<file path="config.mk">
export PLATFORM = ihp-sg13g2
export DESIGN_NAME = morse_tx
export DESIGN_NICKNAME = d
export VERILOG_FILES = /design/src/rtl/morse_pkg.sv /design/src/rtl/morse_fifo.sv /design/src/rtl/morse_tx.sv
export SDC_FILE = /design/constraint.sdc
export NUM_CORES = 1
export LEC_CHECK = 0
export ABC_AREA = 1
export BUFFER_PORTS_ARGS = -buffer_cell sg13g2_buf_2
export CORE_ASPECT_RATIO = 0.9
export CORE_UTILIZATION = 25
export CTS_BUF_LIST = sg13g2_buf_8
export DETAILED_ROUTE_END_ITERATION = 10
export HOLD_SLACK_MARGIN = 0.08
export PLACE_DENSITY = 0.52
export SKIP_CTS_REPAIR_TIMING = 1
export SLEW_MARGIN = 5
export SYNTH_ARGS = -nofsm -noshare
export SYNTH_HDL_FRONTEND = slang
export SYNTH_SLANG_ARGS = --single-unit
</file>
<file path="constraint.sdc">
create_clock -name CLOCK_50 -period 1.4 [get_ports CLOCK_50]
set_input_delay 0.21 -clock CLOCK_50 [delete_from_list [all_inputs] [get_ports CLOCK_50]]
set_output_delay 0.21 -clock CLOCK_50 [all_outputs]
set_load 0.01 [all_outputs]
</file>
<file path="src/rtl/morse_pkg.sv">
// morse_pkg: FSM state encoding, character codes and the Morse lookup table.
// Digit codes are part of the alphabet only when MORSE_DIGITS_EN is defined.
package morse_pkg;

  typedef enum logic [2:0] {
    IDLE     = 3'd0,
    LOAD     = 3'd1,
    MARK     = 3'd2,
    GAP      = 3'd3,
    CHAR_GAP = 3'd4,
    WORD_GAP = 3'd5
  } morse_state_e;

  localparam logic [5:0] CODE_SPACE  = 6'd63;
  localparam logic [5:0] CODE_DIGIT0 = 6'd26;
  localparam int         LUT_LEN     = 5;

  // pattern bit 1 = dash, played MSB-first starting at bit len-1
  typedef struct packed {
    logic               ok;
    logic [LUT_LEN-1:0] pattern;
    logic [2:0]         len;
  } morse_sym_t;

  function automatic morse_sym_t mk_sym(input logic [LUT_LEN-1:0] pattern,
                                        input logic [2:0] len);
    morse_sym_t s;
    s.ok      = 1'b1;
    s.pattern = pattern;
    s.len     = len;
    return s;
  endfunction

  function automatic morse_sym_t morse_lookup(input logic [5:0] code);
    morse_sym_t s;
    s = '0;
    case (code)
      6'd0 : s = mk_sym(5'b00001, 3'd2);  // A .-
      6'd1 : s = mk_sym(5'b01000, 3'd4);
      6'd2 : s = mk_sym(5'b01010, 3'd4);
      6'd3 : s = mk_sym(5'b00100, 3'd3);
      6'd4 : s = mk_sym(5'b00000, 3'd1);
      6'd5 : s = mk_sym(5'b00010, 3'd4);
      6'd6 : s = mk_sym(5'b00110, 3'd3);
      6'd7 : s = mk_sym(5'b00000, 3'd4);
      6'd8 : s = mk_sym(5'b00000, 3'd2);
      6'd9 : s = mk_sym(5'b00111, 3'd4);
      6'd10: s = mk_sym(5'b00101, 3'd3);
      6'd11: s = mk_sym(5'b00100, 3'd4);
      6'd12: s = mk_sym(5'b00011, 3'd2);
      6'd13: s = mk_sym(5'b00010, 3'd2);
      6'd14: s = mk_sym(5'b00111, 3'd3);
      6'd15: s = mk_sym(5'b00110, 3'd4);
      6'd16: s = mk_sym(5'b01101, 3'd4);
      6'd17: s = mk_sym(5'b00010, 3'd3);
      6'd18: s = mk_sym(5'b00000, 3'd3);
      6'd19: s = mk_sym(5'b00001, 3'd1);
      6'd20: s = mk_sym(5'b00001, 3'd3);
      6'd21: s = mk_sym(5'b00001, 3'd4);
      6'd22: s = mk_sym(5'b00011, 3'd3);
      6'd23: s = mk_sym(5'b01001, 3'd4);
      6'd24: s = mk_sym(5'b01011, 3'd4);
      6'd25: s = mk_sym(5'b01100, 3'd4);
`ifdef MORSE_DIGITS_EN
      CODE_DIGIT0 + 6'd0: s = mk_sym(5'b11111, 3'd5);
      CODE_DIGIT0 + 6'd1: s = mk_sym(5'b01111, 3'd5);
      CODE_DIGIT0 + 6'd2: s = mk_sym(5'b00111, 3'd5);
      CODE_DIGIT0 + 6'd3: s = mk_sym(5'b00011, 3'd5);
      CODE_DIGIT0 + 6'd4: s = mk_sym(5'b00001, 3'd5);
      CODE_DIGIT0 + 6'd5: s = mk_sym(5'b00000, 3'd5);
      CODE_DIGIT0 + 6'd6: s = mk_sym(5'b10000, 3'd5);
      CODE_DIGIT0 + 6'd7: s = mk_sym(5'b11000, 3'd5);
      CODE_DIGIT0 + 6'd8: s = mk_sym(5'b11100, 3'd5);
      CODE_DIGIT0 + 6'd9: s = mk_sym(5'b11110, 3'd5);
`endif
      CODE_SPACE: s = mk_sym('0, 3'd0);
      default: s = '0;
    endcase
    return s;
  endfunction

  function automatic logic code_ok(input logic [5:0] code);
    morse_sym_t s;
    s = morse_lookup(code);
    return s.ok;
  endfunction

endpackage

</file>
<file path="src/rtl/morse_fifo.sv">
// morse_fifo: small character FIFO with a registered occupancy count.
// DEPTH must be a power of two so the pointers wrap naturally.
module morse_fifo #(
  parameter int DEPTH = 4,
  parameter int WIDTH = 6
) (
  input  logic             clk_i,
  input  logic             rst_ni,
  input  logic             push_i,
  input  logic [WIDTH-1:0] data_i,
  input  logic             pop_i,
  output logic [WIDTH-1:0] data_o,
  output logic             full_o,
  output logic             empty_o
);

  localparam int AW = $clog2(DEPTH);

  logic [WIDTH-1:0] mem_q [DEPTH];
  logic [AW-1:0]    wr_q, rd_q;
  logic [AW:0]      cnt_q;
  logic             do_push, do_pop;

  assign full_o  = (cnt_q == (AW+1)'(DEPTH));
  assign empty_o = (cnt_q == '0);
  assign do_pop  = pop_i && !empty_o;
  assign do_push = push_i && (!full_o || do_pop);
  assign data_o  = mem_q[rd_q];

  always_ff @(posedge clk_i) begin
    if (do_push) mem_q[wr_q] <= data_i;
  end

  always_ff @(posedge clk_i or negedge rst_ni) begin
    if (!rst_ni) begin
      wr_q  <= '0;
      rd_q  <= '0;
      cnt_q <= '0;
    end else begin
      if (do_push) wr_q <= wr_q + AW'(1);
      if (do_pop)  rd_q <= rd_q + AW'(1);
      case ({do_push, do_pop})
        2'b10:   cnt_q <= cnt_q + (AW+1)'(1);
        2'b01:   cnt_q <= cnt_q - (AW+1)'(1);
        default: cnt_q <= cnt_q;
      endcase
    end
  end

endmodule

</file>
<file path="src/rtl/morse_tx.sv">
// morse_tx: buffered Morse keyer, dot = 1 unit, dash = 3, element gap 1, char gap 3, word gap 7.
// Define MORSE_DIGITS_EN to accept digit codes 26-35 (needs MAX_LEN >= 5).
//   state    | meaning
//   IDLE     | wait for a queued character, pop it
//   LOAD     | latch pattern/len from the lookup
//   MARK     | key on for 1 (dot) or 3 (dash) units
//   GAP      | key off 1 unit between elements
//   CHAR_GAP | key off 3 units after a character
//   WORD_GAP | key off 4 more units for a space
import morse_pkg::*;

module morse_tx #(
  parameter int UNIT_CYCLES = 25_000_000,
  parameter int DEPTH       = 4,
  parameter int MAX_LEN     = 5
) (
  input  logic       CLOCK_50,
  input  logic       rst,
  input  logic [5:0] char_i,
  input  logic       valid_i,
  output logic       ready_o,
  output logic       key_o,
  output logic       dot_o,
  output logic       dash_o,
  output logic       busy_o,
  output logic       err_o,
  output logic [2:0] state_o
);

  localparam int TW    = $clog2(UNIT_CYCLES);
  localparam int IDX_W = (MAX_LEN > 1) ? $clog2(MAX_LEN) : 1;

  morse_state_e       state_q;
  logic [5:0]         code_q;
  logic [MAX_LEN-1:0] pattern_q;
  logic [IDX_W-1:0]   idx_q;
  logic [TW-1:0]      tmr_q;
  logic [1:0]         unit_q;
  logic               key_q, dot_q, dash_q, err_q;

  logic               fifo_full, fifo_empty, push, pop;
  logic [5:0]         fifo_dout;
  logic               in_ok, tick, cur_bit, done;
  logic [1:0]         need_m1;
  morse_sym_t         ld;

  assign in_ok   = code_ok(char_i);
  assign ready_o = !fifo_full;
  assign push    = valid_i && ready_o && in_ok;
  assign pop     = (state_q == IDLE) && !fifo_empty;
  assign ld      = morse_lookup(code_q);
  assign cur_bit = pattern_q[idx_q];
  assign tick    = (tmr_q == TW'(UNIT_CYCLES - 1));
  assign done    = tick && (unit_q == need_m1);

  always_comb begin
    need_m1 = 2'd0;
    case (state_q)
      MARK:     need_m1 = cur_bit ? 2'd2 : 2'd0;
      CHAR_GAP: need_m1 = 2'd2;
      WORD_GAP: need_m1 = 2'd3;
      default:  need_m1 = 2'd0;
    endcase
  end

  morse_fifo #(.DEPTH(DEPTH), .WIDTH(6)) u_fifo (
    .clk_i   (CLOCK_50),
    .rst_ni  (rst),
    .push_i  (push),
    .data_i  (char_i),
    .pop_i   (pop),
    .data_o  (fifo_dout),
    .full_o  (fifo_full),
    .empty_o (fifo_empty)
  );

  always_ff @(posedge CLOCK_50 or negedge rst) begin
    if (!rst) begin
      state_q   <= IDLE;
      code_q    <= '0;
      pattern_q <= '0;
      idx_q     <= '0;
      tmr_q     <= '0;
      unit_q    <= '0;
      key_q     <= 1'b0;
      dot_q     <= 1'b0;
      dash_q    <= 1'b0;
      err_q     <= 1'b0;
    end else begin
      err_q  <= valid_i && ready_o && !in_ok;
      // key outputs follow the state one cycle later, so mark lengths stay exact
      key_q  <= (state_q == MARK);
      dot_q  <= (state_q == MARK) && !cur_bit;
      dash_q <= (state_q == MARK) && cur_bit;
      case (state_q)
        IDLE: begin
          if (!fifo_empty) begin
            code_q  <= fifo_dout;
            state_q <= LOAD;
          end
        end
        LOAD: begin
          pattern_q <= ld.pattern[MAX_LEN-1:0];
          idx_q     <= IDX_W'(ld.len - 3'd1);
          tmr_q     <= '0;
          unit_q    <= '0;
          state_q   <= (code_q == CODE_SPACE || !ld.ok) ? WORD_GAP : MARK;
        end
        MARK, GAP, CHAR_GAP, WORD_GAP: begin
          if (done) begin
            tmr_q  <= '0;
            unit_q <= '0;
            case (state_q)
              MARK:    state_q <= (idx_q != '0) ? GAP : CHAR_GAP;
              GAP: begin
                state_q <= MARK;
                idx_q   <= idx_q - IDX_W'(1);
              end
              default: state_q <= IDLE;
            endcase
          end else begin
            tmr_q <= tick ? '0 : tmr_q + TW'(1);
            if (tick) unit_q <= unit_q + 2'd1;
          end
        end
        default: state_q <= IDLE;
      endcase
    end
  end

  assign key_o   = key_q;
  assign dot_o   = dot_q;
  assign dash_o  = dash_q;
  assign err_o   = err_q;
  assign busy_o  = (state_q != IDLE) || !fifo_empty;
  assign state_o = state_q;

endmodule
</file>
; Yosys cells after proc, flatten, opt, wreduce, memory -nomap -nowiden
; Memories as Yosys holds them, arrays and structs flattened. A register that Yosys moved wholly into a read port is not among the register bits.
; Index checks and enable logic that the tools add are counted.
[word_totals]
ff_bits = 49
ram_bits = 24
romBits = 1024
input_bits = 9
word_cells = 91
n_memories = 3
[mem_list]
columns = name, depth, word_bits, read_ports, rd_ports_with_merged_regs, wr, line_no
row1 = (name not given), 64, 8, 1, 0, 0, morse_pkg.sv:37  ; case (code)
row2 = (name not given), 64, 8, 1, 0, 0, morse_pkg.sv:37
row3 = u_fifo.mem_q, 4, 6, 1, 1, 1, morse_fifo.sv:19  ; logic [WIDTH-1:0] mem_q [DEPTH];
[classes]
addsub = 8
n_lt_le_gt_ge = 1
eq_ne = 15
mux = 22
bitwise_logic = 1
n_reduce_logical = 29
[op_table]
columns = cell, count
row1 = $mux W25, 2
row2 = $pmux W25 S2, 1
row3 = $add A25 B1 Y25 const B, 1
row4 = $eq A25 B25 Y1 const B, 1
row5 = $mux W3, 6
row6 = $pmux W3 S2, 3
row7 = $eq A3 B3 Y1 const B, 3
row8 = $logic_and A1 B1 Y1, 9
row9 = $pmux W3 S3, 1
row10 = $sub A3 B1 Y3 const B, 3
row11 = $add A2 B1 Y2 const B, 3
row12 = $eq A3 B2 Y1 const B, 2
row13 = $eq A6 B6 Y1 const B, 1
row14 = $logic_not A1 Y1, 6
row15 = $logic_not A3 Y1, 2
row16 = $mux W2, 3
row17 = $ne A2 B2 Y1 const B, 3
row18 = $pmux W2 S3, 1
row19 = $reduce_and A2 Y1, 3
row20 = $reduce_bool A3 Y1, 2
row21 = $lt A3 B4 Y1 const B, 1
row22 = $pmux W2 S2, 1
row23 = $reduce_bool A2 Y1, 2
row24 = $reduce_or A4 Y1, 1
row25 = other kinds (11), 15

; Depth between registers and ports, before layout
; Gate-level depths: netlist of run 1.
[depth]
ltp_word = 8
depth_mapped = 14
mapped_depth_nobuf = 14

; Hierarchy
; Synthesis of run 1 repeated with hierarchy kept, for this count alone.
[unflattened]
cells_unflattened = 533
hier_area_um2 = 7636.5
[modules_own_cells]
columns = mod, instances, cells_per_inst, area_each_um2, seq_area_each_um2
row1 = morse_tx, 1, 367, 4975.0, 2302.5
row2 = morse_fifo, 1, 166, 2661.5, 1518.7

; Worst setup path after synthesis of run 1
; Ideal clock, no wire load.
[synth_timing]
kind = flip-flop to flip-flop
from = register tmr_q[0]
to = register tmr_q[24]
setup_time_ns = 0.117
t_arrival_ns = 1.392
required_ns = 1.283
slack_ns = -0.109
stages_incl_launch_ff = 11
n_path_buf = 0
synth_period_minus_slack_ns = 1.509
path_cell_list = dfrbpq_1 -> nand3_1 -> nor3_2 -> nand4_1 -> nor3_2 -> nand4_1 -> nor3_2 -> nand3_1 -> nand2_1 -> nand3_1 -> nand2_1
[synth_via]
elab_chain_cells = 4
word_cells_on_any_way = 6
classes_between = add/sub: 1 / eq/ne: 1 / mux: 3 / reduce/logical: 1
[synth_rtl]
columns = element, line_no
row1 = from (decl), morse_tx.sv:37  ; logic [TW-1:0] tmr_q;
row2 = from (signal assigned), morse_tx.sv:122  ; tmr_q <= tick ? '0 : tmr_q + TW'(1);
row3 = $add A25 B1 Y25 or $eq A25 B25 Y1 (tied branches), "morse_tx.sv:122, morse_tx.sv:53"
row4 = $mux W25 or $logic_and A1 B1 Y1 (tied branches), "morse_tx.sv:122, morse_tx.sv:54"
row5 = $mux W25 (*), morse_tx.sv:110  ; if (done) begin
row6 = $pmux W25 S2 (*), morse_tx.sv:95  ; case (state_q)
; Every way passes the cells marked *; elsewhere a longest branch is shown, timed or not.
; A chain may end at the register's enable or synchronous reset.

; Final worst setup path of run 1
[layout_timing]
from = register tmr_q[2]
to = register tmr_q[16]
; The elaborated chain is that of the path after synthesis.

==> flow_summary.html, run 1 <==
<table>
<tr><th>Metric</th><th>Value</th></tr>
<tr><th colspan="2">Drt</th></tr>
<tr><td>Metal4 wire length</td><td>~150 um</td></tr>
<tr><td>Sum of routed wire segments on Metal2</td><td>7.283 mm</td></tr>
<tr><td>Number of detailed-routing iterations run before antenna repair</td><td>4</td></tr>
<tr><td>Iter 0 DRT Violations</td><td>~190</td></tr>
<tr><td>Metal3 wirelength from detailed routing</td><td>about 6.6 mm</td></tr>
<tr><td>Post-detailed-route DRC marker count</td><td>0</td></tr>
<tr><td>Final wirelength</td><td>13.99 mm</td></tr>
<tr><td>Number of nets with antenna violations after routing</td><td>0</td></tr>
<tr><td>Vias</td><td>approximately 3800</td></tr>
<tr><td>Routed wire per std cell</td><td>approximately 20 um</td></tr>
<tr><td>Number of vias per cell</td><td>5.480</td></tr>
<tr><th colspan="2">Synth</th></tr>
<tr><td>Top-area cell type share of the netlist area</td><td>between 50% and 60%</td></tr>
<tr><td>Unique cell type count in the Yosys netlist</td><td>27</td></tr>
<tr><td>Synth Register Bits</td><td>just under 80</td></tr>
<tr><td>Synthesized instance count</td><td>around 530</td></tr>
<tr><td>Mean area per synthesized cell</td><td>approximately 14 um2</td></tr>
<tr><td>Syn. warnings</td><td>1</td></tr>
<tr><td>Combined area of all synthesized cells</td><td>approximately 0.0075 mm2</td></tr>
<tr><td>Top cells by area in the synthesized netlist</td><td>sg13g2_dfrbpq_1 51%, sg13g2_o21ai_1 12%, sg13g2_nand2_1 9.8%</td></tr>
<tr><td>Cell taking the most area after synthesis</td><td>sg13g2_dfrbpq_1</td></tr>
<tr><td>Register area share after synthesis</td><td>approximately 50%</td></tr>
<tr><th colspan="2">Floorplan</th></tr>
<tr><td>Number of rows in the core area</td><td>42</td></tr>
<tr><td>Initial cell density of the core</td><td>approximately 26%</td></tr>
<tr><td>Floorplan die area</td><td>roughly 0.043 mm2</td></tr>
<tr><td>Floorplan core area</td><td>between 0.02 and 0.03 mm2</td></tr>
<tr><td>Die height</td><td>198.9 um</td></tr>
<tr><td>I/O pin count</td><td>18</td></tr>
<tr><td>Die outline width</td><td>between 200 and 250 um</td></tr>
<tr><td>Count of inserted tapcells</td><td>0</td></tr>
<tr><th colspan="2">STA</th></tr>
<tr><td>Number of endpoints failing setup at the final stage</td><td>10</td></tr>
<tr><td>WHS</td><td>between 200 and 250 ps</td></tr>
<tr><td>Minimum clock period</td><td>about 1600 ps</td></tr>
<tr><td>Max-slew headroom at the worst pin</td><td>88.90%</td></tr>
<tr><td>Hold Vio Cnt, Final</td><td>0</td></tr>
<tr><td>Max-fanout violation count</td><td>1</td></tr>
<tr><td>Highest clock rate</td><td>about 640 MHz</td></tr>
<tr><td>Tightest Pin Transition</td><td>between 200 and 300 ps</td></tr>
<tr><td>Worst-case clock skew</td><td>slightly below 7 ps</td></tr>
<tr><td>Post-layout worst setup margin</td><td>-154.8 ps</td></tr>
<tr><td>Unrepaired setup endpoints after global routing</td><td>yes</td></tr>
<tr><td>Total negative slack</td><td>-825.4 ps</td></tr>
<tr><td>Total count of max-transition violations in the final report</td><td>0</td></tr>
<tr><td>Share of the clock period used by the worst path</td><td>111.1%</td></tr>
<tr><th colspan="2">Cells and area</th></tr>
<tr><td>FF+latch area</td><td>approximately 0.0038 mm2</td></tr>
<tr><td>Signed area change from the synthesized netlist to the final layout</td><td>22.48%</td></tr>
<tr><td>Fraction of final layout cells with drive strength greater than 1</td><td>14.80%</td></tr>
<tr><td>Layout Nets</td><td>around 690</td></tr>
<tr><td>Post-Layout Cell Count</td><td>around 690</td></tr>
<tr><td>Post-layout instance area</td><td>0.009143 mm2</td></tr>
<tr><td>Total area of multi-input combinational cells</td><td>~0.0032 mm2</td></tr>
<tr><td>Count of antenna diodes in the layout</td><td>0</td></tr>
<tr><td>Count of filler cells inserted in the layout</td><td>slightly below 2000</td></tr>
<tr><th colspan="2">Global routing</th></tr>
<tr><td>GRT Total Usage</td><td>4.428%</td></tr>
<tr><td>Total gr overflow</td><td>0</td></tr>
<tr><td>Wire length of the first global-routing pass</td><td>approximately 23 mm</td></tr>
<tr><td>Number of global-route vias before repair</td><td>between 3000 and 4000</td></tr>
<tr><td>Largest net degree at the start of global routing</td><td>17</td></tr>
<tr><td>Initial antenna violation count</td><td>0</td></tr>
<tr><th colspan="2">Status</th></tr>
<tr><td>Violated checks</td><td>fanout limit, setup timing</td></tr>
<tr><td>Outcome</td><td>finished, violations left</td></tr>
<tr><th colspan="2">Worst setup path</th></tr>
<tr><td>Worst Path Arrival</td><td>approximately 1700 ps</td></tr>
<tr><td>Most used cell, CP</td><td>sg13g2_nand2_2</td></tr>
<tr><td>Category of the most critical setup path</td><td>flip-flop to flip-flop</td></tr>
<tr><td>CP max stage delay</td><td>~190 ps</td></tr>
<tr><td>Type of destination of the critical path</td><td>flip-flop</td></tr>
<tr><td>Critical-path maximum fanout</td><td>3</td></tr>
<tr><td>Req. time, crit path</td><td>1500 ps</td></tr>
<tr><td>Cell with the biggest individual delay on the critical path</td><td>sg13g2_nand4_1</td></tr>
<tr><td>Nature of the critical path startpoint</td><td>flip-flop</td></tr>
<tr><td>Cell chain of the critical path</td><td>nand3_1 -&gt; nor3_2 -&gt; nand4_1 -&gt; nor3_2 -&gt; buf_1 -&gt; nand2_2 -&gt; nor2_2 -&gt; nand2_2 -&gt; nor2_2 -&gt; nand2_2 -&gt; xnor2_1 -&gt; o21ai_1</td></tr>
<tr><th colspan="2">Clock tree</th></tr>
<tr><td>CTS sink count</td><td>78</td></tr>
<tr><td>Clk Latency, worst-skew pair</td><td>230 ps</td></tr>
<tr><td>Total CTS buffers</td><td>17</td></tr>
<tr><td>TritonCTS clock tree</td><td>built</td></tr>
<tr><td>Clock-pin slew on the worst setup and hold paths</td><td>around 30 ps</td></tr>
<tr><td>Largest buffer count on any clock path</td><td>2</td></tr>
<tr><td>Htree depth</td><td>4</td></tr>
<tr><td>Root Buffer</td><td>sg13g2_buf_8</td></tr>
<tr><th colspan="2">Pwr</th></tr>
<tr><td>Leakage power of the design</td><td>1264 nW</td></tr>
<tr><td>Peak supply drop</td><td>5740 uV</td></tr>
<tr><td>Power density over cell area</td><td>approximately 620 mW/mm2</td></tr>
<tr><th colspan="2">Place</th></tr>
<tr><td>Post-DP HPWL</td><td>between 10 and 15 mm</td></tr>
<tr><td>Area after DPL</td><td>between 0.008 and 0.009 mm2</td></tr>
<tr><td>Post-Place Cells</td><td>between 600 and 700</td></tr>
<tr><td>Routability-driven placement congestion ratio</td><td>about 0.48</td></tr>
<tr><td>Number of buffers inserted by port buffering</td><td>17</td></tr>
<tr><th colspan="2">Min path</th></tr>
<tr><td>Min-Delay Path Class</td><td>input pin to flip-flop</td></tr>
<tr><th colspan="2">Flow run</th></tr>
<tr><td>Number of maximum-capacitance violations</td><td>0</td></tr>
</table>
## critical path, delay by kind of cell (launching register included)
family,cells,cell delay [ps]
buffers and inverters,1,110
and+or+nand+nor,9,940
AOI/OAI and AO/OA,1,90
xor gates and xnor gates,1,100
DFF,1,180
## area by class of cell
type,count,area share (%)
Inverter,86,5.358
Clock buffer,17,4.386
Clock inverter,15,0.8930
Multi-Input combinational cell,347,34.79
Tie cell,24,1.905
Timing Repair Buffer,122,10.80
Sequential cell,78,41.87
## placed cells by master (no fill, tap or decap)
| cell type | Yosys | layout |
|---|---|---|
| sg13g2_a21o_1 | 1 | 1 |
| sg13g2_a21oi_1 | 21 | 19 |
| sg13g2_a21oi_2 | 0 | 2 |
| sg13g2_a221oi_1 | 1 | 1 |
| sg13g2_a22oi_1 | 4 | 4 |
| sg13g2_and2_1 | 2 | 2 |
| sg13g2_and3_1 | 1 | 1 |
| sg13g2_buf_1 | 16 | 88 |
| sg13g2_buf_2 | 0 | 30 |
| sg13g2_buf_4 | 1 | 2 |
| sg13g2_buf_8 | 0 | 19 |
| sg13g2_dfrbpq_1 | 78 | 74 |
| sg13g2_dfrbpq_2 | 0 | 4 |
| sg13g2_inv_1 | 83 | 89 |
| sg13g2_inv_2 | 3 | 12 |
| sg13g2_mux2_1 | 1 | 1 |
| sg13g2_nand2_1 | 101 | 88 |
| sg13g2_nand2_2 | 0 | 13 |
| sg13g2_nand2b_1 | 4 | 4 |
| sg13g2_nand3_1 | 34 | 34 |
| sg13g2_nand3b_1 | 3 | 3 |
| sg13g2_nand4_1 | 6 | 6 |
| sg13g2_nor2_1 | 38 | 32 |
| sg13g2_nor2_2 | 2 | 8 |
| sg13g2_nor2b_1 | 3 | 2 |
| sg13g2_nor2b_2 | 0 | 1 |
| sg13g2_nor3_1 | 11 | 5 |
| sg13g2_nor3_2 | 3 | 9 |
| sg13g2_nor4_1 | 3 | 1 |
| sg13g2_nor4_2 | 0 | 2 |
| sg13g2_o21ai_1 | 98 | 98 |
| sg13g2_tiehi | 1 | 24 |
| sg13g2_xnor2_1 | 8 | 8 |
| sg13g2_xor2_1 | 2 | 2 |
## per-layer routing
layer / track usage (%) / vias to the layer above / part of all wire (%)
Metal2: 10.43 / 1664 / 52
Metal4: 0 / 0 / 1.0
Metal5: 0 / - / 0
Metal3: 7.589 / 43 / 47
Metal1: - / 2069 / -
## kinds of logic (layout without fill, tap and decap cells)
group / after synthesis / after routing / synth area share, %
flip-flops: 78 / 78 / 51.19
multiplexers: 1 / 1 / 0.2431
other: 1 / 24 / 0.09723
XOR/XNOR: 10 / 10 / 1.945
AO/OA/AOI/OAI: 125 / 125 / 15.41
AND/OR/NAND/NOR: 211 / 211 / 23.02
buffers and inverters: 103 / 240 / 8.094
## metrics by stage
stage / worst slack (ps) / power (mW) / util, %
after floorplan: -96.34 / 3.982 / -
after global placement: -65.35 / 4.141 / 29.05
after detailed placement: -117.0 / 4.177 / 29.05
after CTS: -124.9 / 5.756 / 30.73
after global routing: -307.2 / 5.966 / 31.74
final: -154.8 / 5.713 / 31.74
## cells in the mapped netlist
library cell	number
sg13g2_a21oi_1	21
sg13g2_and2_1	2
sg13g2_a22oi_1	4
sg13g2_nand3_1	34
sg13g2_inv_2	3
sg13g2_o21ai_1	98
sg13g2_dfrbpq_1	78
sg13g2_nor3_2	3
sg13g2_nor2_1	38
sg13g2_mux2_1	1
sg13g2_nand2b_1	4
sg13g2_tiehi	1
sg13g2_buf_4	1
sg13g2_and3_1	1
sg13g2_a221oi_1	1
sg13g2_inv_1	83
sg13g2_nand3b_1	3
sg13g2_xnor2_1	8
sg13g2_nor2_2	2
sg13g2_nand2_1	101
sg13g2_nand4_1	6
sg13g2_buf_1	16
sg13g2_nor2b_1	3
sg13g2_nor3_1	11
sg13g2_a21o_1	1
sg13g2_xor2_1	2
sg13g2_nor4_1	3
## flip-flops by register name, indices dropped and copies added, names as in the netlist
| register | count |
|---|---|
| key_o | 1 |
| err_o | 1 |
| idx_q | 3 |
| state_o | 3 |
| u_fifo.cnt_q | 3 |
| u_fifo.rd_q | 2 |
| pattern_q | 4 |
| dot_o | 1 |
| tmr_q | 25 |
| code_q | 6 |
| u_fifo.wr_q | 2 |
| dash_o | 1 |
| u_fifo.mem_q | 24 |
| unit_q | 2 |
## where the power goes
part	switching (mW)	internal (mW)	total, mW
sequential	0.151	3.51	3.66
clock	0.645	0.916	1.56
combinational	0.286	0.200	0.486
total	1.08	4.63	5.71
## worst paths after layout
kind / from / to / slack (ps) / depth (start not counted)
max in group asynchronous: rst / u_fifo.rd_q[1] / 800 / 3
hold reg to reg: u_fifo.rd_q[1] / u_fifo.rd_q[1] / 290 / 1
setup reg to reg: tmr_q[2] / tmr_q[16] / -150 / 12
hold / removal: valid_i / err_o / 210 / 3
setup / recovery: tmr_q[2] / tmr_q[16] / -150 / 12
min in group asynchronous: rst / state_o[1] / 230 / 1
Power figures use the tool's default switching activity.
==> run 2: changes to the inputs <==
--- a/config.mk
+++ b/config.mk
@@ -14,6 +14,7 @@
 export HOLD_SLACK_MARGIN = 0.08
 export PLACE_DENSITY = 0.52
 export SKIP_CTS_REPAIR_TIMING = 1
+export SKIP_LAST_GASP = 1
 export SLEW_MARGIN = 5
 export SYNTH_ARGS = -nofsm -noshare
 export SYNTH_HDL_FRONTEND = slang
==> flow_summary.html, run 2 (synthesis results as in run 1) <==
<table>
<tr><th>Metric</th><th>Value</th></tr>
<tr><th colspan="2">Status</th></tr>
<tr><td>Outcome</td><td>finished, violations left</td></tr>
<tr><td>Violated checks</td><td>fanout limit, setup timing</td></tr>
<tr><th colspan="2">Global routing</th></tr>
<tr><td>Metal4 global-route usage</td><td>0% (unchanged)</td></tr>
<tr><td>Initial antenna violation count</td><td>0 (unchanged)</td></tr>
<tr><td>Largest net degree at the start of global routing</td><td>17 (unchanged)</td></tr>
<tr><td>Global routing's busiest layer</td><td>Metal2</td></tr>
<tr><td>Total gr overflow</td><td>0 (unchanged)</td></tr>
<tr><td>Metal2 layer usage reported by global route</td><td>10.43% (unchanged)</td></tr>
<tr><td>Number of global-route vias before repair</td><td>3853 (unchanged)</td></tr>
<tr><td>Wire length of the first global-routing pass</td><td>22.54 mm (unchanged)</td></tr>
<tr><td>GRT Total Usage</td><td>4.428% (unchanged)</td></tr>
<tr><td>Metal3 routing resource usage after global routing</td><td>7.589% (unchanged)</td></tr>
<tr><th colspan="2">STA</th></tr>
<tr><td>Minimum clock period</td><td>1559 ps (+4.567 ps)</td></tr>
<tr><td>Total count of max-transition violations in the final report</td><td>0 (unchanged)</td></tr>
<tr><td>Worst-case clock skew</td><td>6.760 ps (-0.02553 ps)</td></tr>
<tr><td>Max-fanout violation count</td><td>1 (unchanged)</td></tr>
<tr><td>WHS</td><td>213.4 ps (-0.4150 ps)</td></tr>
<tr><td>Post-layout worst setup margin</td><td>-159.4 ps (-4.567 ps)</td></tr>
<tr><td>Share of the clock period used by the worst path</td><td>111.4% (+0.33 points)</td></tr>
<tr><td>Tightest Pin Transition</td><td>273.4 ps (-4.970 ps)</td></tr>
<tr><td>Max-slew headroom at the worst pin</td><td>89.10% (+0.20 points)</td></tr>
<tr><td>Highest clock rate</td><td>641.3 MHz (-0.29%)</td></tr>
<tr><td>Hold Vio Cnt, Final</td><td>0 (unchanged)</td></tr>
<tr><td>Number of endpoints failing setup at the final stage</td><td>10 (unchanged)</td></tr>
<tr><td>Unrepaired setup endpoints after global routing</td><td>yes</td></tr>
<tr><th colspan="2">Cells and area</th></tr>
<tr><td>Largest register FFs</td><td>25 (unchanged)</td></tr>
<tr><td>Register with the most flip-flops</td><td>tmr_q</td></tr>
<tr><td>Commonest cells after routing, fill and taps aside</td><td>98 x sg13g2_o21ai_1, 89 x sg13g2_inv_1, 88 x sg13g2_nand2_1, 88 x sg13g2_buf_1, 74 x sg13g2_dfrbpq_1</td></tr>
<tr><td>Largest registers in the final layout</td><td>tmr_q: 25 flops, u_fifo.mem_q: 24 flops, code_q: 6 flops</td></tr>
<tr><td>Layout Nets</td><td>685 (unchanged)</td></tr>
<tr><td>Signed area change from the synthesized netlist to the final layout</td><td>22.48% (unchanged)</td></tr>
<tr><td>Count of antenna diodes in the layout</td><td>0 (unchanged)</td></tr>
<tr><td>Fraction of final layout cells with drive strength greater than 1</td><td>14.80% (unchanged)</td></tr>
<tr><td>Leading cell type in the layout, fill and taps excluded</td><td>sg13g2_o21ai_1</td></tr>
<tr><th colspan="2">Worst setup path</th></tr>
<tr><td>Category of the most critical setup path</td><td>flip-flop to flip-flop</td></tr>
<tr><td>Critical-path maximum fanout</td><td>3 (unchanged)</td></tr>
<tr><td>Critical path's top delay family</td><td>simple AND/OR/NAND/NOR gates</td></tr>
<tr><td>R2R Setup Slk</td><td>-160 ps (about the same)</td></tr>
<tr><td>Req. time, crit path</td><td>1500 ps (about the same)</td></tr>
<tr><td>Most used cell, CP</td><td>sg13g2_nand2_2</td></tr>
<tr><td>Nature of the critical path startpoint</td><td>flip-flop</td></tr>
<tr><td>Startpoint of the worst register-to-register path</td><td>tmr_q[2]</td></tr>
<tr><td>Worst Path Arrival</td><td>1660 ps (about the same)</td></tr>
<tr><td>Cell chain of the critical path</td><td>nand3_1 -&gt; nor3_2 -&gt; nand4_1 -&gt; nor3_2 -&gt; buf_1 -&gt; nand2_2 -&gt; nor2_2 -&gt; nand2_2 -&gt; nor2_2 -&gt; nand2_2 -&gt; xnor2_1 -&gt; o21ai_1</td></tr>
<tr><td>CP max stage delay</td><td>190 ps (about the same)</td></tr>
<tr><td>Cell with the biggest individual delay on the critical path</td><td>sg13g2_nand4_1</td></tr>
<tr><td>R2R cell count</td><td>12 (unchanged)</td></tr>
<tr><td>Type of destination of the critical path</td><td>flip-flop</td></tr>
<tr><td>End of the worst register-to-register path</td><td>tmr_q[16]</td></tr>
<tr><td>Total buffers and inverters traversed by the critical path</td><td>1 (unchanged)</td></tr>
<tr><th colspan="2">Min path</th></tr>
<tr><td>Hold wc startpoint</td><td>valid_i</td></tr>
<tr><td>Min-Delay Path Class</td><td>input pin to flip-flop</td></tr>
<tr><td>Worst Hold Path Cells</td><td>3 (unchanged)</td></tr>
<tr><td>Worst Hold Path EP</td><td>err_o</td></tr>
<tr><th colspan="2">Drt</th></tr>
<tr><td>Final wirelength</td><td>13.99 mm (about the same)</td></tr>
<tr><td>Iter 0 DRT Violations</td><td>190 (-0.52%)</td></tr>
<tr><td>Vias</td><td>3769 (-0.19%)</td></tr>
<tr><td>Routed wire per std cell</td><td>20.30 um (about the same)</td></tr>
<tr><td>Post-detailed-route DRC marker count</td><td>0 (unchanged)</td></tr>
<tr><td>Number of detailed-routing iterations run before antenna repair</td><td>4 (unchanged)</td></tr>
<tr><td>Metal3 wirelength from detailed routing</td><td>6.573 mm (+0.23%)</td></tr>
<tr><td>Number of vias per cell</td><td>5.470 (-0.19%)</td></tr>
<tr><td>Sum of routed wire segments on Metal2</td><td>7.260 mm (-0.32%)</td></tr>
<tr><td>Number of nets with antenna violations after routing</td><td>0 (unchanged)</td></tr>
<tr><td>Metal4 wire length</td><td>156 um (+7.6%)</td></tr>
<tr><th colspan="2">Pwr</th></tr>
<tr><td>Power density over cell area</td><td>625.2 mW/mm2 (about the same)</td></tr>
<tr><td>Peak supply drop</td><td>5730 uV (-0.17%)</td></tr>
<tr><td>Leakage power of the design</td><td>1264 nW (unchanged)</td></tr>
<tr><th colspan="2">Floorplan</th></tr>
<tr><td>Number of rows in the core area</td><td>42 (unchanged)</td></tr>
<tr><td>Floorplan die area</td><td>0.04319 mm2 (unchanged)</td></tr>
<tr><td>Die outline width</td><td>217.1 um (unchanged)</td></tr>
<tr><td>Floorplan core area</td><td>0.02881 mm2 (unchanged)</td></tr>
<tr><td>I/O pin count</td><td>18 (unchanged)</td></tr>
<tr><td>Count of inserted tapcells</td><td>0 (unchanged)</td></tr>
<tr><td>Initial cell density of the core</td><td>25.91% (unchanged)</td></tr>
<tr><td>Die height</td><td>198.9 um (unchanged)</td></tr>
<tr><th colspan="2">Clock tree</th></tr>
<tr><td>Largest buffer count on any clock path</td><td>2 (unchanged)</td></tr>
<tr><td>CTS sink count</td><td>78 (unchanged)</td></tr>
<tr><td>Total CTS buffers</td><td>17 (unchanged)</td></tr>
<tr><td>Clock-pin slew on the worst setup and hold paths</td><td>30 ps (about the same)</td></tr>
<tr><td>Root Buffer</td><td>sg13g2_buf_8</td></tr>
<tr><td>Clk Latency, worst-skew pair</td><td>230 ps (about the same)</td></tr>
<tr><td>TritonCTS clock tree</td><td>built</td></tr>
<tr><td>Htree depth</td><td>4 (unchanged)</td></tr>
<tr><th colspan="2">Flow run</th></tr>
<tr><td>Number of maximum-capacitance violations</td><td>0 (unchanged)</td></tr>
<tr><th colspan="2">Place</th></tr>
<tr><td>Pre-CTS setup slack</td><td>-117.0 ps (unchanged)</td></tr>
<tr><td>Number of buffers inserted by port buffering</td><td>17 (unchanged)</td></tr>
<tr><td>Post-DP HPWL</td><td>10.58 mm (unchanged)</td></tr>
<tr><td>Routability-driven placement congestion ratio</td><td>0.4819 (unchanged)</td></tr>
</table>
-- run 2: cell counts in the layout (fill, tap and decap cells not counted) --
Identical to the previous run, type by type.
-- run 2: how the worst max path moves through the flow --
stage	startpoint	to	slack (ps)	cells after the start
2_1_floorplan	tmr_q[0]	tmr_q[24]	-100	10
3_3_place_gp	tmr_q[19]	state_o[0]	-70	10
3_5_place_dp	tmr_q[2]	tmr_q[16]	-120	11
4_1_cts	tmr_q[2]	tmr_q[16]	-120	11
5_1_grt	tmr_q[2]	tmr_q[24]	-310	11
6_report	tmr_q[2]	tmr_q[16]	-160	12
-- run 2: cell type report --
type / count / area [um2]
clock buffer: 17 / 401.0
multi-input combinational: 347 / 3181
inverter: 86 / 489.9
clock inverter: 15 / 81.65
fill: 1947 / 19660
sequential: 78 / 3828
timing repair buffer: 122 / 987.0
tie: 24 / 174.2
-- run 2: per-stage QoR --
stage          power [mW]  instances  area (um2)  util (%)  setup TNS [ps]
3_3_place_gp        4.141        646        8368     29.05          -284.5
5_1_grt             5.966        689        9143     31.74           -3199
2_1_floorplan       3.982        552        7640         -          -478.2
3_5_place_dp        4.177        646        8368     29.05          -779.8
4_1_cts             5.756        678        8851     30.73          -944.5
6_report            5.716        689        9143     31.74          -871.2
-- run 2: routing by layer --
layer | share of wire (%) | up-vias
Metal5 | 0 | -
Metal4 | 1.1 | 0
Metal3 | 47 | 42
Metal2 | 52 | 1660
Metal1 | - | 2067
-- run 2: worst reg2reg max path: stages (launching register included) --
cell and delay [ps]:
sg13g2_dfrbpq_1 180, sg13g2_nand3_1 110, sg13g2_nor3_2 110, sg13g2_nand4_1 190
sg13g2_nor3_2 160, sg13g2_buf_1 110, sg13g2_nand2_2 50, sg13g2_nor2_2 90
sg13g2_nand2_2 70, sg13g2_nor2_2 90, sg13g2_nand2_2 70, sg13g2_xnor2_1 100
sg13g2_o21ai_1 90
-- run 2: where the power goes --
part           internal, mW  switching (mW)
registers              3.51           0.153
logic                 0.200           0.287
clock network         0.916           0.646
==> run 3: changes to the inputs <==
--- a/config.mk
+++ b/config.mk
@@ -12,7 +12,7 @@
 export CTS_BUF_LIST = sg13g2_buf_8
 export DETAILED_ROUTE_END_ITERATION = 10
 export HOLD_SLACK_MARGIN = 0.08
-export PLACE_DENSITY = 0.52
+export PLACE_DENSITY = 0.4
 export SKIP_CTS_REPAIR_TIMING = 1
 export SKIP_LAST_GASP = 1
 export SLEW_MARGIN = 5
==> flow_summary.html, run 3 (synthesis results as in run 1) <==
<table>
<tr><th>Metric</th><th>Value</th></tr>
<tr><th colspan="2">Clock tree</th></tr>
<tr><td>CTS sink count</td><td>78 (unchanged)</td></tr>
<tr><td>Clk Latency, worst-skew pair</td><td>230 ps (about the same)</td></tr>
<tr><td>Clock-pin slew on the worst setup and hold paths</td><td>30 ps (about the same)</td></tr>
<tr><td>Largest buffer count on any clock path</td><td>2 (unchanged)</td></tr>
<tr><td>Total CTS buffers</td><td>17 (unchanged)</td></tr>
<tr><td>TritonCTS clock tree</td><td>built</td></tr>
<tr><td>Htree depth</td><td>4 (unchanged)</td></tr>
<tr><td>Root Buffer</td><td>sg13g2_buf_8</td></tr>
<tr><th colspan="2">Global routing</th></tr>
<tr><td>Largest net degree at the start of global routing</td><td>17 (unchanged)</td></tr>
<tr><td>Total gr overflow</td><td>0 (unchanged)</td></tr>
<tr><td>Initial antenna violation count</td><td>0 (unchanged)</td></tr>
<tr><td>GRT Total Usage</td><td>4.522% (+0.094 points)</td></tr>
<tr><td>Number of global-route vias before repair</td><td>3898 (+1.2%)</td></tr>
<tr><td>Wire length of the first global-routing pass</td><td>22.32 mm (-0.96%)</td></tr>
<tr><th colspan="2">Worst setup path</th></tr>
<tr><td>R2R Setup Slk</td><td>-140 ps (+20 ps)</td></tr>
<tr><td>Startpoint of the worst register-to-register path</td><td>tmr_q[2]</td></tr>
<tr><td>Req. time, crit path</td><td>1510 ps (about the same)</td></tr>
<tr><td>Category of the most critical setup path</td><td>flip-flop to flip-flop</td></tr>
<tr><td>Critical-path maximum fanout</td><td>3 (unchanged)</td></tr>
<tr><td>Worst Path Arrival</td><td>1650 ps (about the same)</td></tr>
<tr><td>Type of destination of the critical path</td><td>flip-flop</td></tr>
<tr><td>End of the worst register-to-register path</td><td>tmr_q[19]</td></tr>
<tr><td>Nature of the critical path startpoint</td><td>flip-flop</td></tr>
<tr><td>R2R cell count</td><td>12 (unchanged)</td></tr>
<tr><th colspan="2">Place</th></tr>
<tr><td>Area after DPL</td><td>0.008459 mm2 (+1.1%)</td></tr>
<tr><td>Routability-driven placement congestion ratio</td><td>0.4687 (-2.7%)</td></tr>
<tr><td>Pre-CTS setup slack</td><td>-74.18 ps (+42.81 ps)</td></tr>
<tr><td>Post-Place Cells</td><td>652 (+0.93%)</td></tr>
<tr><td>Number of buffers inserted by port buffering</td><td>17 (unchanged)</td></tr>
<tr><td>Post-DP HPWL</td><td>10.75 mm (+1.6%)</td></tr>
<tr><th colspan="2">STA</th></tr>
<tr><td>Unrepaired setup endpoints after global routing</td><td>yes</td></tr>
<tr><td>WHS</td><td>225.9 ps (+12.47 ps)</td></tr>
<tr><td>Total count of max-transition violations in the final report</td><td>0 (unchanged)</td></tr>
<tr><td>Minimum clock period</td><td>1537 ps (-22.78 ps)</td></tr>
<tr><td>Total negative slack</td><td>-811.5 ps (+59.70 ps)</td></tr>
<tr><td>Hold Vio Cnt, Final</td><td>0 (unchanged)</td></tr>
<tr><td>Number of endpoints failing setup at the final stage</td><td>9 (-1)</td></tr>
<tr><td>Max-slew headroom at the worst pin</td><td>90.55% (+1.4 points)</td></tr>
<tr><td>Tightest Pin Transition</td><td>237.1 ps (-36.32 ps)</td></tr>
<tr><td>Max-fanout violation count</td><td>1 (unchanged)</td></tr>
<tr><td>Highest clock rate</td><td>650.8 MHz (+1.5%)</td></tr>
<tr><td>Share of the clock period used by the worst path</td><td>109.8% (-1.6 points)</td></tr>
<tr><td>Worst-case clock skew</td><td>4.222 ps (-2.538 ps)</td></tr>
<tr><td>Post-layout worst setup margin</td><td>-136.6 ps (+22.78 ps)</td></tr>
<tr><th colspan="2">Drt</th></tr>
<tr><td>Number of vias per cell</td><td>5.450 (-0.37%)</td></tr>
<tr><td>Final wirelength</td><td>14.07 mm (+0.59%)</td></tr>
<tr><td>Number of nets with antenna violations after routing</td><td>0 (unchanged)</td></tr>
<tr><td>Number of detailed-routing iterations run before antenna repair</td><td>4 (unchanged)</td></tr>
<tr><td>Routed wire per std cell</td><td>20.63 um (+1.6%)</td></tr>
<tr><td>Iter 0 DRT Violations</td><td>85 (-55%)</td></tr>
<tr><td>Post-detailed-route DRC marker count</td><td>0 (unchanged)</td></tr>
<tr><td>Vias</td><td>3717 (-1.4%)</td></tr>
<tr><th colspan="2">Status</th></tr>
<tr><td>Outcome</td><td>finished, violations left</td></tr>
<tr><td>Violated checks</td><td>fanout limit, setup timing</td></tr>
<tr><th colspan="2">Cells and area</th></tr>
<tr><td>Signed area change from the synthesized netlist to the final layout</td><td>21.90%</td></tr>
<tr><td>Post-Layout Cell Count</td><td>682 (-1.0%)</td></tr>
<tr><td>Register with the most flip-flops</td><td>tmr_q</td></tr>
<tr><td>Layout Nets</td><td>691 (+0.88%)</td></tr>
<tr><td>Largest registers in the final layout</td><td>tmr_q: 25 flops, u_fifo.mem_q: 24 flops, code_q: 6 flops</td></tr>
<tr><td>Count of filler cells inserted in the layout</td><td>1972 (+1.3%)</td></tr>
<tr><td>Share of the core filled with cells</td><td>31.59% (-0.15 points)</td></tr>
<tr><td>Commonest cells after routing, fill and taps aside</td><td>98 x sg13g2_o21ai_1, 94 x sg13g2_nand2_1, 87 x sg13g2_buf_1</td></tr>
<tr><td>Leading cell type in the layout, fill and taps excluded</td><td>sg13g2_o21ai_1</td></tr>
<tr><td>Post-layout instance area</td><td>0.009099 mm2 (-0.48%)</td></tr>
<tr><td>Fraction of final layout cells with drive strength greater than 1</td><td>15.10% (+0.30 points)</td></tr>
<tr><td>Count of antenna diodes in the layout</td><td>0 (unchanged)</td></tr>
<tr><td>Largest register FFs</td><td>25 (unchanged)</td></tr>
<tr><th colspan="2">Floorplan</th></tr>
<tr><td>Die height</td><td>198.9 um (unchanged)</td></tr>
<tr><td>Floorplan die area</td><td>0.04319 mm2 (unchanged)</td></tr>
<tr><td>Number of rows in the core area</td><td>42 (unchanged)</td></tr>
<tr><td>Die outline width</td><td>217.1 um (unchanged)</td></tr>
<tr><td>Initial cell density of the core</td><td>25.91% (unchanged)</td></tr>
<tr><td>Floorplan core area</td><td>0.02881 mm2 (unchanged)</td></tr>
<tr><td>I/O pin count</td><td>18 (unchanged)</td></tr>
<tr><td>Count of inserted tapcells</td><td>0 (unchanged)</td></tr>
<tr><th colspan="2">Pwr</th></tr>
<tr><td>Post-layout power</td><td>5.633 mW (-1.4%)</td></tr>
<tr><td>Peak supply drop</td><td>5934 uV (+3.5%)</td></tr>
<tr><td>Power density over cell area</td><td>619.1 mW/mm2 (-0.97%)</td></tr>
<tr><td>Leakage power of the design</td><td>1259 nW (-0.33%)</td></tr>
<tr><th colspan="2">Min path</th></tr>
<tr><td>Worst Hold Path EP</td><td>err_o</td></tr>
<tr><td>Min-Delay Path Class</td><td>input pin to flip-flop</td></tr>
<tr><td>Worst Hold Path Cells</td><td>3 (unchanged)</td></tr>
<tr><td>Hold wc startpoint</td><td>valid_i</td></tr>
<tr><th colspan="2">Flow run</th></tr>
<tr><td>Number of maximum-capacitance violations</td><td>0 (unchanged)</td></tr>
</table>
## run 3: layer usage
metal	track usage, %	up-vias	wire length (um)
Metal5	0	-	0
Metal4	0	0	79
Metal3	8.100	19	6937
Metal2	10.19	1636	7055
Metal1	-	2062	-
## run 3: layout make-up
cell class | count | area, um2 | area share (%)
Tie cell | 24 | 174.2 | 1.914
Clock buffer | 17 | 401.0 | 4.407
Multi-Input combinational cell | 347 | 3143 | 34.54
Timing Repair Buffer | 128 | 1051 | 11.55
Clock inverter | 2 | 10.89 | 0.1196
Sequential cell | 78 | 3830 | 42.09
Inverter | 86 | 489.9 | 5.384
## run 3: power by group
group	internal (mW)	switching, mW
clock	0.887	0.603
sequential	3.51	0.136
combinational	0.217	0.275
## run 3: how the worst max path moves through the flow
stage,end,start
after floorplan,tmr_q[24],tmr_q[0]
after global placement,state_o[0],idx_q[0]
after detailed placement,tmr_q[20],tmr_q[2]
after CTS,state_o[0],tmr_q[18]
after global routing,tmr_q[16],tmr_q[2]
final,tmr_q[19],tmr_q[2]
## run 3: worst max-delay path: stages, from the launching register on
cell,delay [ps]
sg13g2_dfrbpq_1,180
sg13g2_nand3_1,120
sg13g2_nor3_2,120
sg13g2_nand4_1,190
sg13g2_nor3_2,160
sg13g2_nand4_1,110
sg13g2_buf_2,120
sg13g2_nor2_2,90
sg13g2_buf_2,100
sg13g2_buf_2,80
sg13g2_nand3_1,70
sg13g2_nand3_1,50
sg13g2_o21ai_1,50
